The PDK used here is IHP SG13G2 with a modified .lib file: the timing, capacitance and power values were changed, while the .lef, .gds and wire RC files are unchanged. All results below are for the modified .lib, and differ from what the original PDK gives.

--- config.mk ---
export PLATFORM = ihp-sg13g2
export DESIGN_NAME = multicycle_controller
export DESIGN_NICKNAME = d
export VERILOG_FILES = /design/src/rtl/mips_pkg.sv /design/src/rtl/alu_decoder.sv /design/src/rtl/multicycle_controller.sv
export SDC_FILE = /design/constraint.sdc
export NUM_CORES = 1
export LEC_CHECK = 0
export ABC_AREA = 1
export BUFFER_PORTS_ARGS = -buffer_cell sg13g2_buf_2
export CORE_AREA = 18 18 81 84
export CTS_BUF_LIST = sg13g2_buf_4
export DETAILED_ROUTE_END_ITERATION = 7
export DIE_AREA = 0 0 99 102
export LIB_FILES = /design/modified/sg13g2_stdcell_typ_1p20V_25C.lib
export SYNTH_ARGS = -nofsm -noshare
export SYNTH_HDL_FRONTEND = slang
export SYNTH_HIERARCHICAL = 1
export SYNTH_SLANG_ARGS = --single-unit
--- constraint.sdc ---
create_clock -name clk -period 1.2 [get_ports clk]
set_clock_uncertainty 0.1 [all_clocks]
set_input_delay 0.3 -clock clk [delete_from_list [all_inputs] [get_ports clk]]
set_output_delay 0.3 -clock clk [all_outputs]
set_load 0.03 [all_outputs]
--- src/rtl/mips_pkg.sv ---
// Shared encodings for the multicycle MIPS control path: opcodes, funct
// fields, ALU control codes, ALUOp codes and FSM state numbers.
package mips_pkg;

    // Opcodes (instr[31:26])
    localparam logic [5:0] OP_RTYPE = 6'b000000;
    localparam logic [5:0] OP_LW    = 6'b100011;
    localparam logic [5:0] OP_SW    = 6'b101011;
    localparam logic [5:0] OP_BEQ   = 6'b000100;
    localparam logic [5:0] OP_ADDI  = 6'b001000;
    localparam logic [5:0] OP_J     = 6'b000010;

    // R-type funct fields (instr[5:0])
    localparam logic [5:0] FUNCT_ADD = 6'b100000;
    localparam logic [5:0] FUNCT_SUB = 6'b100010;
    localparam logic [5:0] FUNCT_AND = 6'b100100;
    localparam logic [5:0] FUNCT_OR  = 6'b100101;
    localparam logic [5:0] FUNCT_SLT = 6'b101010;

    // ALU control codes driven to the datapath ALU
    localparam logic [2:0] ALU_ADD = 3'b010;
    localparam logic [2:0] ALU_SUB = 3'b110;
    localparam logic [2:0] ALU_AND = 3'b000;
    localparam logic [2:0] ALU_OR  = 3'b001;
    localparam logic [2:0] ALU_SLT = 3'b111;

    // ALUOp: what the FSM asks the ALU decoder for
    localparam logic [1:0] ALUOP_ADD    = 2'b00;
    localparam logic [1:0] ALUOP_SUB    = 2'b01;
    localparam logic [1:0] ALUOP_FUNCT  = 2'b10;
    localparam logic [1:0] ALUOP_UNUSED = 2'b11;

    // FSM state numbers
    localparam logic [3:0] S_FETCH    = 4'd0;
    localparam logic [3:0] S_DECODE   = 4'd1;
    localparam logic [3:0] S_MEMADR   = 4'd2;
    localparam logic [3:0] S_MEMREAD  = 4'd3;
    localparam logic [3:0] S_MEMWB    = 4'd4;
    localparam logic [3:0] S_MEMWRITE = 4'd5;
    localparam logic [3:0] S_EXECUTE  = 4'd6;
    localparam logic [3:0] S_ALUWB    = 4'd7;
    localparam logic [3:0] S_BRANCH   = 4'd8;
    localparam logic [3:0] S_ADDIEXEC = 4'd9;
    localparam logic [3:0] S_ADDIWB   = 4'd10;
    localparam logic [3:0] S_JUMP     = 4'd11;

endpackage

--- src/rtl/alu_decoder.sv ---
// Combinational ALU decoder: turns the FSM's ALUOp plus the R-type funct
// field into the 3-bit ALU control code.
module alu_decoder
    import mips_pkg::*;
(
    input  logic [1:0] alu_op,
    input  logic [5:0] funct,
    output logic [2:0] alu_control
);

    // Map ALUOp/funct to an ALU operation; anything unrecognised adds
    always_comb begin
        // NOTE: default first so every path assigns alu_control and no latch is inferred
        alu_control = ALU_ADD;
        case (alu_op)
            ALUOP_ADD:    alu_control = ALU_ADD;
            ALUOP_SUB:    alu_control = ALU_SUB;
            ALUOP_FUNCT: begin
                case (funct)
                    FUNCT_ADD: alu_control = ALU_ADD;
                    FUNCT_SUB: alu_control = ALU_SUB;
                    FUNCT_AND: alu_control = ALU_AND;
                    FUNCT_OR:  alu_control = ALU_OR;
                    FUNCT_SLT: alu_control = ALU_SLT;
                    default:   alu_control = ALU_ADD;
                endcase
            end
            default:      alu_control = ALU_ADD;
        endcase
    end

endmodule

--- src/rtl/multicycle_controller.sv ---
// Main control unit of the multicycle MIPS core: a Moore FSM that walks
// each instruction through its states and drives every datapath strobe
// and mux select. ALU operation decode lives in alu_decoder.
module multicycle_controller
    import mips_pkg::*;
#(
    parameter int STATE_W = 4
) (
    input  logic       clk,
    input  logic       reset,
    input  logic [5:0] op,
    input  logic [5:0] funct,
    input  logic       zero,
    output logic       iord,
    output logic       mem_write,
    output logic       ir_write,
    output logic       reg_dst,
    output logic       mem_to_reg,
    output logic       reg_write,
    output logic       alu_src_a,
    output logic [1:0] alu_src_b,
    output logic [2:0] alu_control,
    output logic [1:0] pc_src,
    output logic       pc_en,
    output logic       instr_done
);

    typedef enum logic [STATE_W-1:0] {
        FETCH    = STATE_W'(S_FETCH),
        DECODE   = STATE_W'(S_DECODE),
        MEMADR   = STATE_W'(S_MEMADR),
        MEMREAD  = STATE_W'(S_MEMREAD),
        MEMWB    = STATE_W'(S_MEMWB),
        MEMWRITE = STATE_W'(S_MEMWRITE),
        EXECUTE  = STATE_W'(S_EXECUTE),
        ALUWB    = STATE_W'(S_ALUWB),
        BRANCH   = STATE_W'(S_BRANCH),
        ADDIEXEC = STATE_W'(S_ADDIEXEC),
        ADDIWB   = STATE_W'(S_ADDIWB),
        JUMP     = STATE_W'(S_JUMP)
    } state_t;

    state_t     state;
    state_t     state_next;
    logic [1:0] alu_op;
    logic       pc_write;
    logic       branch;
    logic       ir_write_raw;
    logic       reg_write_raw;
    logic       mem_write_raw;
    logic       done_raw;

    // Next-state selection; only DECODE and MEMADR look at the opcode
    always_comb begin
        state_next = FETCH;
        case (state)
            FETCH:    state_next = DECODE;
            DECODE: begin
                case (op)
                    OP_LW, OP_SW: state_next = MEMADR;
                    OP_RTYPE:     state_next = EXECUTE;
                    OP_BEQ:       state_next = BRANCH;
                    OP_ADDI:      state_next = ADDIEXEC;
                    OP_J:         state_next = JUMP;
                    default:      state_next = FETCH;
                endcase
            end
            MEMADR:   state_next = (op == OP_LW) ? MEMREAD : MEMWRITE;
            MEMREAD:  state_next = MEMWB;
            EXECUTE:  state_next = ALUWB;
            ADDIEXEC: state_next = ADDIWB;
            default:  state_next = FETCH;
        endcase
    end

    // State register; reset drops straight back to FETCH, even mid-instruction
    always_ff @(posedge clk or posedge reset) begin
        if (reset) begin
            // NOTE: non-blocking assignment keeps every flop sampling pre-edge values
            state <= FETCH;
        end else begin
            state <= state_next;
        end
    end

    // Moore output decode from state; reset masks the side-effecting strobes
    always_comb begin
        iord          = 1'b0;
        mem_write_raw = 1'b0;
        ir_write_raw  = 1'b0;
        reg_dst       = 1'b0;
        mem_to_reg    = 1'b0;
        reg_write_raw = 1'b0;
        alu_src_a     = 1'b0;
        alu_src_b     = 2'b00;
        alu_op        = ALUOP_ADD;
        pc_src        = 2'b00;
        pc_write      = 1'b0;
        branch        = 1'b0;
        done_raw      = 1'b0;
        case (state)
            FETCH: begin
                ir_write_raw = 1'b1;
                alu_src_b    = 2'b01;
                pc_write     = 1'b1;
            end
            DECODE: begin
                alu_src_b = 2'b11;
                done_raw  = !(op inside {OP_LW, OP_SW, OP_RTYPE, OP_BEQ, OP_ADDI, OP_J});
            end
            MEMADR, ADDIEXEC: begin
                alu_src_a = 1'b1;
                alu_src_b = 2'b10;
            end
            MEMREAD: iord = 1'b1;
            MEMWB: begin
                reg_write_raw = 1'b1;
                mem_to_reg    = 1'b1;
                done_raw      = 1'b1;
            end
            MEMWRITE: begin
                iord          = 1'b1;
                mem_write_raw = 1'b1;
                done_raw      = 1'b1;
            end
            EXECUTE: begin
                alu_src_a = 1'b1;
                alu_op    = ALUOP_FUNCT;
            end
            ALUWB: begin
                reg_write_raw = 1'b1;
                reg_dst       = 1'b1;
                done_raw      = 1'b1;
            end
            BRANCH: begin
                alu_src_a = 1'b1;
                alu_op    = ALUOP_SUB;
                branch    = 1'b1;
                pc_src    = 2'b01;
                done_raw  = 1'b1;
            end
            ADDIWB: begin
                reg_write_raw = 1'b1;
                done_raw      = 1'b1;
            end
            JUMP: begin
                pc_write = 1'b1;
                pc_src   = 2'b10;
                done_raw = 1'b1;
            end
            default: ;
        endcase
    end

    // Strobes are held off while reset is high; selects already show FETCH
    assign ir_write   = ir_write_raw  & ~reset;
    assign reg_write  = reg_write_raw & ~reset;
    assign mem_write  = mem_write_raw & ~reset;
    assign instr_done = done_raw      & ~reset;
    assign pc_en      = (pc_write | (branch & zero)) & ~reset;

    alu_decoder u_alu_decoder (
        .alu_op      (alu_op),
        .funct       (funct),
        .alu_control (alu_control)
    );

endmodule

--- ihp-sg13g2_excerpts/config.mk ---
# From ihp-sg13g2/config.mk (excerpt)
# A value set with ?= is a default, which the design's own settings replace.
export DONT_USE_CELLS += \
sg13g2_lgcp_1 \
sg13g2_sighold \
sg13g2_slgcp_1 \
sg13g2_dfrbp_2
export IO_PLACER_V ?= Metal2
export IO_PLACER_H ?= Metal3
export MIN_ROUTING_LAYER    ?= Metal2
export MAX_ROUTING_LAYER    ?= Metal5
--- ihp-sg13g2_excerpts/tech.lef ---
# From ihp-sg13g2/lef/sg13g2_tech.lef (excerpt)
LAYER Metal1
  TYPE ROUTING ;
  DIRECTION HORIZONTAL ;
  PITCH 0.42 ;
  WIDTH 0.16 ;
END Metal1
LAYER Metal2
  TYPE ROUTING ;
  DIRECTION VERTICAL ;
  PITCH 0.48 ;
  WIDTH 0.20 ;
END Metal2
LAYER Metal3
  TYPE ROUTING ;
  DIRECTION HORIZONTAL ;
  PITCH 0.42 ;
  WIDTH 0.20 ;
END Metal3
LAYER Metal4
  TYPE ROUTING ;
  DIRECTION VERTICAL ;
  PITCH 0.48 ;
  WIDTH 0.20 ;
END Metal4
LAYER Metal5
  TYPE ROUTING ;
  DIRECTION HORIZONTAL ;
  PITCH 0.42 ;
  WIDTH 0.20 ;
END Metal5
# From ihp-sg13g2/lef/sg13g2_stdcell.lef (excerpt)
SITE CoreSite
  CLASS CORE ;
  SIZE 0.48 BY 3.78 ;
END CoreSite
--- ihp-sg13g2_excerpts/setRC.tcl ---
# From ihp-sg13g2/setRC.tcl (excerpt)
# kohm/um and pF/um, for estimates until the routed wires are extracted.
set_layer_rc -layer Metal2 -resistance 2.53519E-03 -capacitance 1.69121E-04
set_layer_rc -layer Metal3 -resistance 1.54329E-03 -capacitance 1.82832E-04
set_layer_rc -layer Metal4 -resistance 6.31424E-04 -capacitance 1.66454E-04
set_layer_rc -layer Metal5 -resistance 6.84051E-04 -capacitance 8.57431E-05
set_wire_rc -signal -resistance 2.07259E-03 -capacitance 1.73072E-04
set_wire_rc -clock -resistance 2.48603E-03 -capacitance 1.44812E-04
--- ihp-sg13g2_excerpts/modified/cells.lib ---
/* modified .lib: these are not the original PDK's values */
/* An excerpt, not the whole library; the values are the modified ones that the flow read. Cells:
   for some kinds of gate, the type with the most total area after synthesis. It also covers part of
   the worst setup path after synthesis. Some of that path's arcs have their delay table, with only
   the index points near the path's slews and loads. Of an arc's conditions, only those that set its
   delay on the path are kept. Further tables are examples, with their first few index points only.
   Everything else is left out. */
/* /design/modified/sg13g2_stdcell_typ_1p20V_25C.lib (modified) */
library (sg13g2_stdcell_typ_1p20V_25C) {
  delay_model : table_lookup;
  capacitive_load_unit (1,pf);
  leakage_power_unit : "1pW";
  time_unit : "1ns";
  voltage_unit : "1V";
  nom_voltage : 1.2;
  power_lut_template (POWER_7x7ds1) {
    variable_1 : input_transition_time;
    variable_2 : total_output_net_capacitance;
  }
  lu_table_template (TIMING_DELAY_7x7ds1) {
    variable_1 : input_net_transition;
    variable_2 : total_output_net_capacitance;
  }
  power_lut_template (passive_POWER_7x1ds1) {
    variable_1 : input_transition_time;
  }
  cell (sg13g2_a21oi_1) {
    area : 9.072;
    cell_leakage_power : 87.0025;
    pin (Y) {
      direction : "output";
      function : "!((A1*A2)+B1)";
      max_capacitance : 0.3;
      timing () {
        related_pin : "B1";
        timing_sense : negative_unate;
        timing_type : combinational;
        when : "(A1 * !A2)";
        cell_fall (TIMING_DELAY_7x7ds1) {
          index_1 ("0.3294, 0.6408");
          index_2 ("0.001, 0.0234");
          values ( \
            "0.0486889, 0.142662", \
            "0.0623054, 0.195" \
          );
        }
      }
    }
    pin (A1) {
      direction : "input";
      capacitance : 0.00427977;
      rise_capacitance : 0.00424001;
      fall_capacitance : 0.00431953;
    }
    pin (A2) {
      direction : "input";
      capacitance : 0.00433028;
      rise_capacitance : 0.00439606;
      fall_capacitance : 0.00426449;
    }
    pin (B1) {
      direction : "input";
      capacitance : 0.00408717;
      rise_capacitance : 0.0041873;
      fall_capacitance : 0.00398706;
    }
  }
  cell (sg13g2_buf_1) {
    area : 7.2576;
    cell_leakage_power : 89.3568;
    pin (X) {
      direction : "output";
      function : "A";
      max_capacitance : 0.3;
      timing () {
        related_pin : "A";
        timing_sense : positive_unate;
        timing_type : combinational;
        cell_rise (TIMING_DELAY_7x7ds1) {
          index_1 ("0.0186, 0.0966");
          index_2 ("0.001, 0.0234, 0.039");
          values ( \
            "0.0492039, 0.114162, 0.157302", \
            "0.0821446, 0.147736, 0.190946" \
          );
        }
      }
    }
    pin (A) {
      direction : "input";
      capacitance : 0.0027387;
      rise_capacitance : 0.0027742;
      fall_capacitance : 0.0027032;
    }
  }
  cell (sg13g2_dfrbpq_1) {
    area : 48.9888;
    cell_leakage_power : 428.833;
    pin (Q) {
      direction : "output";
      function : "IQ";
      max_capacitance : 0.3;
      timing () {
        related_pin : "CLK";
        timing_sense : non_unate;
        timing_type : rising_edge;
        cell_fall (TIMING_DELAY_7x7ds1) {
          index_1 ("0.0186, 0.0966");
          index_2 ("0.001, 0.0234");
          values ( \
            "0.134228, 0.181933", \
            "0.166948, 0.214762" \
          );
        }
      }
    }
    pin (CLK) {
      direction : "input";
      capacitance : 0.00371137;
      rise_capacitance : 0.00397893;
      fall_capacitance : 0.00339922;
      internal_power () {
        rise_power (passive_POWER_7x1ds1) {
          index_1 ("0.0186, 0.0966, 0.174");
          values ( \
            "0.0177853, 0.0171634, 0.0172059" \
          );
        }
      }
    }
    pin (D) {
      direction : "input";
      capacitance : 0.00190229;
      rise_capacitance : 0.00188877;
      fall_capacitance : 0.00191582;
    }
    pin (RESET_B) {
      direction : "input";
      capacitance : 0.00681612;
      rise_capacitance : 0.00682943;
      fall_capacitance : 0.00680503;
    }
    ff (IQ,IQN) {
      clear : "RESET_B'";
      clocked_on : "CLK";
      next_state : "D";
    }
  }
  cell (sg13g2_inv_1) {
    area : 5.4432;
    cell_leakage_power : 43.4722;
    pin (Y) {
      direction : "output";
      function : "!(A)";
      max_capacitance : 0.3;
      timing () {
        related_pin : "A";
        timing_sense : negative_unate;
        timing_type : combinational;
        cell_rise (TIMING_DELAY_7x7ds1) {
          index_1 ("0.0186, 0.0966");
          index_2 ("0.001, 0.0234");
          values ( \
            "0.024472, 0.101027", \
            "0.0474017, 0.151581" \
          );
        }
      }
    }
    pin (A) {
      direction : "input";
      capacitance : 0.00398576;
      rise_capacitance : 0.00405769;
      fall_capacitance : 0.00391384;
    }
  }
  cell (sg13g2_nand2_1) {
    area : 7.2576;
    cell_leakage_power : 99.1196;
    pin (Y) {
      direction : "output";
      function : "!(A*B)";
      max_capacitance : 0.3;
      timing () {
        related_pin : "A";
        timing_sense : negative_unate;
        timing_type : combinational;
        cell_fall (TIMING_DELAY_7x7ds1) {
          index_1 ("0.0186, 0.0966");
          index_2 ("0.001, 0.0234, 0.039");
          values ( \
            "0.0325612, 0.134073, 0.202914", \
            "0.0571657, 0.178847, 0.248591" \
          );
        }
      }
      internal_power () {
        related_pin : "B";
        rise_power (POWER_7x7ds1) {
          index_1 ("0.0186, 0.0966");
          index_2 ("0.001, 0.0234");
          values ( \
            "0.00184142, 0.0019807", \
            "0.00169741, 0.0018522" \
          );
        }
      }
    }
    pin (A) {
      direction : "input";
      capacitance : 0.00288593;
      rise_capacitance : 0.00292764;
      fall_capacitance : 0.00284422;
    }
    pin (B) {
      direction : "input";
      capacitance : 0.00297812;
      rise_capacitance : 0.00309603;
      fall_capacitance : 0.0028602;
    }
  }
  cell (sg13g2_nor2_1) {
    area : 7.2576;
    cell_leakage_power : 103.654;
    pin (Y) {
      direction : "output";
      function : "!(A+B)";
      max_capacitance : 0.3;
      internal_power () {
        related_pin : "B";
        rise_power (POWER_7x7ds1) {
          index_1 ("0.0186, 0.0966, 0.174");
          index_2 ("0.001, 0.0234, 0.039");
          values ( \
            "0.00298437, 0.00354257, 0.00354592", \
            "0.00287292, 0.00320416, 0.00325161", \
            "0.00307879, 0.00317461, 0.00320004" \
          );
        }
      }
    }
    pin (A) {
      direction : "input";
      capacitance : 0.00307109;
      rise_capacitance : 0.0030423;
      fall_capacitance : 0.00309987;
    }
    pin (B) {
      direction : "input";
      capacitance : 0.00294825;
      rise_capacitance : 0.0030227;
      fall_capacitance : 0.00287379;
    }
  }
  cell (sg13g2_nor3_1) {
    area : 9.072;
    pin (Y) {
      direction : "output";
      function : "!(A+B+C)";
      max_capacitance : 0.3;
      timing () {
        related_pin : "C";
        timing_sense : negative_unate;
        timing_type : combinational;
        cell_rise (TIMING_DELAY_7x7ds1) {
          index_1 ("0.0966, 0.174");
          index_2 ("0.0234, 0.039, 0.0648");
          values ( \
            "0.239669, 0.354875, 0.544865", \
            "0.265143, 0.380087, 0.570265" \
          );
        }
      }
    }
    pin (A) {
      direction : "input";
      capacitance : 0.00304109;
      rise_capacitance : 0.00299983;
      fall_capacitance : 0.00308234;
    }
    pin (B) {
      direction : "input";
      capacitance : 0.00305248;
      rise_capacitance : 0.00304278;
      fall_capacitance : 0.0030622;
    }
    pin (C) {
      direction : "input";
      capacitance : 0.00292775;
      rise_capacitance : 0.00300594;
      fall_capacitance : 0.00284955;
    }
  }
  cell (sg13g2_o21ai_1) {
    area : 9.072;
    cell_leakage_power : 84.8488;
    pin (Y) {
      direction : "output";
      function : "!((A1+A2)*B1)";
      max_capacitance : 0.3;
      timing () {
        related_pin : "A1";
        timing_sense : negative_unate;
        timing_type : combinational;
        cell_rise (TIMING_DELAY_7x7ds1) {
          index_1 ("0.0186, 0.0966");
          index_2 ("0.001, 0.0234");
          values ( \
            "0.0681783, 0.2281", \
            "0.0972553, 0.261153" \
          );
        }
      }
    }
    pin (A1) {
      direction : "input";
      capacitance : 0.00495618;
      rise_capacitance : 0.00509234;
      fall_capacitance : 0.00482001;
    }
    pin (A2) {
      direction : "input";
      capacitance : 0.00491068;
      rise_capacitance : 0.00518548;
      fall_capacitance : 0.00463588;
    }
    pin (B1) {
      direction : "input";
      capacitance : 0.00471816;
      rise_capacitance : 0.00485044;
      fall_capacitance : 0.00458587;
    }
  }
  cell (sg13g2_xor2_1) {
    area : 14.5152;
    cell_leakage_power : 240.262;
    pin (X) {
      direction : "output";
      function : "(A^B)";
      max_capacitance : 0.3;
      timing () {
        related_pin : "A";
        timing_sense : non_unate;
        timing_type : combinational;
        cell_rise (TIMING_DELAY_7x7ds1) {
          index_1 ("0.0186, 0.0966, 0.174");
          index_2 ("0.001, 0.0234");
          values ( \
            "0.0634243, 0.20592", \
            "0.0943268, 0.241668", \
            "0.113238, 0.27176" \
          );
        }
      }
    }
    pin (A) {
      direction : "input";
      capacitance : 0.00677942;
      rise_capacitance : 0.00686011;
      fall_capacitance : 0.00669872;
    }
    pin (B) {
      direction : "input";
      capacitance : 0.00606002;
      rise_capacitance : 0.00615579;
      fall_capacitance : 0.00596425;
    }
  }
}
The following results are with the modified .lib, not the original.
## Word level (Yosys, flattened, before mapping)

Cells that the tools add are included.

- Bits in registers: 4
- Bits of input ports: 15
- Output and inout port bits: 16
- Word-level logic and storage cells: 60

- Eq/ne operators: 22
- Muxes and demuxes: 18
- Bitwise gates (word level): 8
- Reduce and logical (&&, ||, !) cells: 11

Operators with widths:

| kind | count |
|---|---|
| 6-bit equality test (second input constant) | 6 |
| 4-bit case mux with 6 select lines | 1 |
| 4-bit case mux with 5 select lines | 1 |
| 4-bit by 3-bit equality test with 1-bit output (second input constant) | 4 |
| 4-bit equality test (second input constant) | 4 |
| 3-bit case mux with 4 select lines | 1 |
| 1-bit two-way mux | 9 |
| 4-bit by 2-bit equality test with 1-bit output (second input constant) | 2 |
| 2-bit case mux with 2 select lines | 2 |
| 2-bit OR reduction | 4 |
| 1-bit AND | 6 |
| 6-bit by 2-bit equality test with 1-bit output (second input constant) | 1 |
| 6-bit by 3-bit equality test with 1-bit output (second input constant) | 1 |
| 6-bit by 4-bit equality test with 1-bit output (second input constant) | 1 |
| 6-bit zero test | 1 |
| 2-bit case mux with 3 select lines | 1 |
| 3-bit case mux with 2 select lines | 1 |
| 6-bit nonzero test | 1 |
| 6-bit OR reduction | 1 |
| 4-bit by 1-bit equality test with 1-bit output (second input constant) | 1 |
| 4-bit zero test | 1 |
| 4-bit OR reduction | 1 |
| 3-bit two-way mux | 1 |
| 3-bit OR reduction | 1 |
| 6 further kinds | 6 |

## Longest topological paths before layout

- Word-level depth: 5
- Gate-level depth with buffers: 8
- Gate-level depth less buffers: 8

## Cells and area by module

The synthesis kept the hierarchy.

Modules (own cells, without submodules):

| module | times used | cells an instance | area each (um^2) | sequential area each (um^2) |
|---|---|---|---|---|
| multicycle_controller | 1 | 81 | 823.7 | 196.0 |
| alu_decoder | 1 | 14 | 119.8 | 0.0 |

## Worst setup path before layout

No wires, ideal clock.

- Kind: register to output
- From: register state[2]
- To: output pc_en
- Data arrival time: 0.863 ns
- Data required time: 0.800 ns
- Setup slack: -0.063 ns
- Stages on the path, launching flop included: 6
- Path buffers: 0
- Cells stage by stage: dfrbpq_1 -> inv_1 -> nand2_1 -> nor3_1 -> a21oi_1 -> a21oi_1

- Cells in the longest elaborated chain, start to end: 5
- Elaborated cells between the ends (all ways): 9
- Those cells by class: eq/ne (2); mux (2); bitwise (3); reduce/logical (2)

Ends and longest elaborated chain:

| element | RTL line | source |
|---|---|---|
| start: declaration | multicycle_controller.sv:43 | `state_t state;` |
| start signal: assignment | multicycle_controller.sv:82 | `state <= state_next;` |
| 4-bit equality test or 4-bit zero test (tied branches) | multicycle_controller.sv:101 | `case (state)` |
| 2-bit OR reduction (no source line) or 1-bit two-way mux (tied branches) | - |  |
| 1-bit two-way mux or 1-bit AND (tied branches) | multicycle_controller.sv:101, multicycle_controller.sv:160 |  |
| 1-bit bitwise OR * | multicycle_controller.sv:160 | `assign pc_en = (pc_write \| (branch & zero)) & ~reset;` |
| 1-bit AND * | multicycle_controller.sv:160 |  |
| end: declaration | multicycle_controller.sv:24 | `output logic pc_en,` |

Every way passes the cells marked *; elsewhere a longest branch is shown, timed or not.

## Worst setup path after layout

- From: register state[2]
- To: output iord

- Cells in the longest elaborated chain, start to end: 3
- Elaborated cells between the ends (all ways): 4
- Those cells by class: eq/ne (2); mux (1); reduce/logical (1)

Ends and longest elaborated chain:

| element | RTL line | source |
|---|---|---|
| 4-bit by 3-bit equality test with 1-bit output or 4-bit by 2-bit equality test with 1-bit output (tied branches) | multicycle_controller.sv:101 |  |
| 2-bit OR reduction (no source line) * | - |  |
| 1-bit two-way mux * | multicycle_controller.sv:101 |  |
| end: declaration | multicycle_controller.sv:14 | `output logic iord,` |

Marked as above.

## Use of the excerpt's cells after synthesis

Cells by type:

| cell | count | area (um^2) |
|---|---|---|
| dfrbpq_1 | 4 | 196.0 |
| nand2_1 | 18 | 130.6 |
| nor2_1 | 13 | 94.3 |
| a21oi_1 | 9 | 81.6 |
| nor3_1 | 8 | 72.6 |
| inv_1 | 13 | 70.8 |
| o21ai_1 | 2 | 18.1 |
| xor2_1 | 1 | 14.5 |
| buf_1 | 1 | 7.3 |
| types not in the excerpt (10) | 26 | 257.6 |
| all cells | 95 | 943.5 |

## Cell delays on the worst setup path before layout

No wires, ideal clock.

- Kind: register to output
- Clock arrival at the launching flip-flop: 0.0000 ns

Arc by arc:

| cell | pins | edges | slew at the input (ns) | fanout | output load (pF) | cell delay (ns) | output arrival (ns) |
|---|---|---|---|---|---|---|---|
| dfrbpq_1 | CLK->Q | rise->fall | 0.0000 | 3 | 0.0149 | 0.1560 | 0.1560 |
| inv_1 | A->Y | fall->rise | 0.0473 | 2 | 0.0060 | 0.0524 | 0.2084 |
| nand2_1 | A->Y | rise->fall | 0.0452 | 4 | 0.0143 | 0.1052 | 0.3135 |
| nor3_1 | C->Y | fall->rise | 0.1016 | 2 | 0.0342 | 0.3210 | 0.6345 |
| a21oi_1 | B1->Y | rise->fall | 0.3811 | 1 | 0.0043 | 0.0658 | 0.7003 |
| a21oi_1 | A1->Y | fall->rise | 0.0652 | 1 | 0.0300 | 0.1630 | 0.8634 |

- Data arrival time: 0.8634 ns
- Data required time: 0.8000 ns
- Setup slack: -0.0634 ns

The following results are with the modified .lib, not the original.
==> impl_metrics.toml <==
[floorplan]
start_util = 0.235
core_area_um2 = 4010
die_area_um2 = 10100
die_height_um = 102
rows = 17
boundaryPins = 31
tap_cells = 0
die_w_um = 99

[timing]
fin_crit_sh = 1.12
drv_fanout = 0
hold_viol = 0
min_period_ns = 1.35
tns_ns = -1.20
drv_slew = 0
tightest_slew_ns = 0.142
max_freq_mhz = 742
rsz0062_at_grt = "yes"
worst_slack_ns = -0.147
finalSetupViolCount = 14
relSlewSlack = 0.943

[cells_and_area]
final_common_cell = "buf_1"
num_antenna_cells = 0
reg_top3 = "state (4)"
syn_to_final_growth_pct = 101
layout-drive-gt1-share = 0.489
largest_register = "state"
largest_register_ffs = 4
fin_nets = 195
finalInstanceArea_um2 = 1900
final_cell_mix = "buf_1, buf_2, nor2_2"

[synth]
synth-seq-area-share = 0.208
synthCells = 95
synth-xor-area-share = 0.0154
ys_warn_count = 4
avgSynthCellArea_um2 = 9.93
syn_nets = 110
ys_types = 19
netlist_area_um2 = 943
synth_mux_area_frac = 0
synth_comb_area_leader = "simple AND/OR/NAND/NOR gates"
ys_seq_elements = 4
synth_compound_area_frac = 0.119
synthSimpleGateAreaFrac = 0.540

[detailed_routing]
routedWlPerCell_um = 18.6
firstDrtPassIters = 4
via_count = 855
wl_mm = 3.32
vias_per_cell = 4.80
drtIter0Drc = 57
drc = 0
ant_nets = 0

[pwr]
leakage_nw = 167
p_seq_frac = 0.293
p_int_w = 0.000873
p_per_area_nw_per_um2 = 721
swShare = 0.361
netSwitchingPower_w = 0.000494
peakVddDrop_v = 0.00823
power.share.combinational = 0.606
p_clk_frac = 0.100

[global_route]
grt_util_metal2 = 0.146
top_usage_layer = "Metal2"
grt_pass1_vias = 813
grt_use_metal3 = 0.0520
grt_max_degree = 6
use_metal4 = 0
grt_pass1_wl_mm = 5.23
gr-usage-all-layers = 0.0470
grt_overflow_total = 0
antenna_found_initial = 0

[critical_path]
cp_common_cell = "buf_2"
worstSetupPathType = "reg2out"
end_kind = "primary output"
cp.arrival_ns = 0.95
start_kind = "flop"
critPathRequiredTime_ns = 0.80
cp_max_fo = 3
slowest_delay_ns = 0.18
slowest_stage = "dfrbpq_2"
path_cells = "buf_2 -> nor2_2 -> buf_2 -> nand3_1 -> o21ai_1 -> buf_2"

[placed_design]
placement.io_buffers = 30
place_congestion = 0.488
post_dp_cell_area_um2 = 1430
dp_hpwl_mm = 2.43

[clock_tree]
path_clk_slew_ns = 0.03
htreeDepth = 1
root_buffer = "buf_4"
cts_tree = "done"
clock_path_buffers = 2
cts_hold_buf = 0
worstSkewPairLatency_ns = 0.15
cts_sinks = 4
cts_inserted_buffers = 3

[run_status]
status = "finished, violations left"
failed_checks = "negative setup slack"

[min_path]
hp-class = "reg2reg"

[flow_run]
maxCapViolCount = 0
Yosys cell counts, drive strengths merged:
cell type / number / area share
a21o: 1 / 0.013
a21oi: 9 / 0.087
buf: 1 / 0.0077
dfrbpq: 4 / 0.21
inv: 17 / 0.11
nand2: 20 / 0.16
nand2b: 3 / 0.029
nand3: 4 / 0.038
nand3b: 1 / 0.013
nor2: 19 / 0.17
nor2b: 5 / 0.052
nor3: 8 / 0.077
o21ai: 2 / 0.019
xor2: 1 / 0.015
worst max-delay path, delay by kind of cell (launching register included):
kind / cells / cell delay [ns]
buffers and inverters: 3 / 0.33
AOI/OAI and AO/OA: 1 / 0.09
DFF: 1 / 0.18
and+or+nand+nor: 2 / 0.21
per-stage QoR:
stage | utilization | std cells | total power [W] | setup WS [ns] | hold slack (ns)
after floorplan | - | 95 | 0.000722 | 0.0179 | 0.193
after global placement | 0.357 | 153 | 0.000942 | -0.0750 | 0.275
after detailed placement | 0.357 | 153 | 0.000953 | -0.111 | 0.273
after CTS | 0.449 | 176 | 0.00132 | -0.121 | 0.250
after global routing | 0.473 | 178 | 0.00144 | -0.218 | 0.261
final | 0.473 | 178 | 0.00137 | -0.147 | 0.241
power groups by stage:
stage	sequential, W	clock [W]	combinational (W)
floorplan	0.000384	0	0.000338
global placement	0.000387	0	0.000555
detailed placement	0.000387	0	0.000565
CTS	0.000400	0.000141	0.000778
global route	0.000404	0.000149	0.000887
finish	0.000401	0.000137	0.000829
logic make-up (layout without fill, tap and decap cells):
logic type / Yosys count / after routing
AND/OR/NAND/NOR: 60 / 60
buffers and inverters: 18 / 101
AO/OA/AOI/OAI: 12 / 12
flip-flops: 4 / 4
XOR/XNOR: 1 / 1
per-layer routing:
layer | routed length, um | share of wire
Metal5 | 0 | 0
Metal4 | 66 | 0.020
Metal3 | 1030 | 0.31
Metal2 | 2220 | 0.67
timing repair:
item | 4_1_cts | 5_1_grt
cloned | 0 | 0
gates resized for setup | 41 | 14
setup endpoints to repair | 14 | 17
setup buffers | 20 | 7
pin swaps | 13 | 13
cell type report:
type	count	area [um^2]
multi-input cells	73	719
fillers	253	2110
flip-flops and latches	4	203
repair buffers	81	816
clock buffers	3	43.5
inverters	17	114
final timing paths:
check                          from  cells past startpoint  slack [ns]  endpoint
max                        state[2]                      6       -0.15      iord
min                        state[3]                      3        0.24  state[3]
max reg2reg                state[2]                     10        0.05  state[2]
min reg2reg                state[3]                      3        0.24  state[3]
max in group asynchronous     reset                      3        0.51  state[2]
min in group asynchronous     reset                      3        0.47  state[0]
Power figures use the tool's default switching activity.
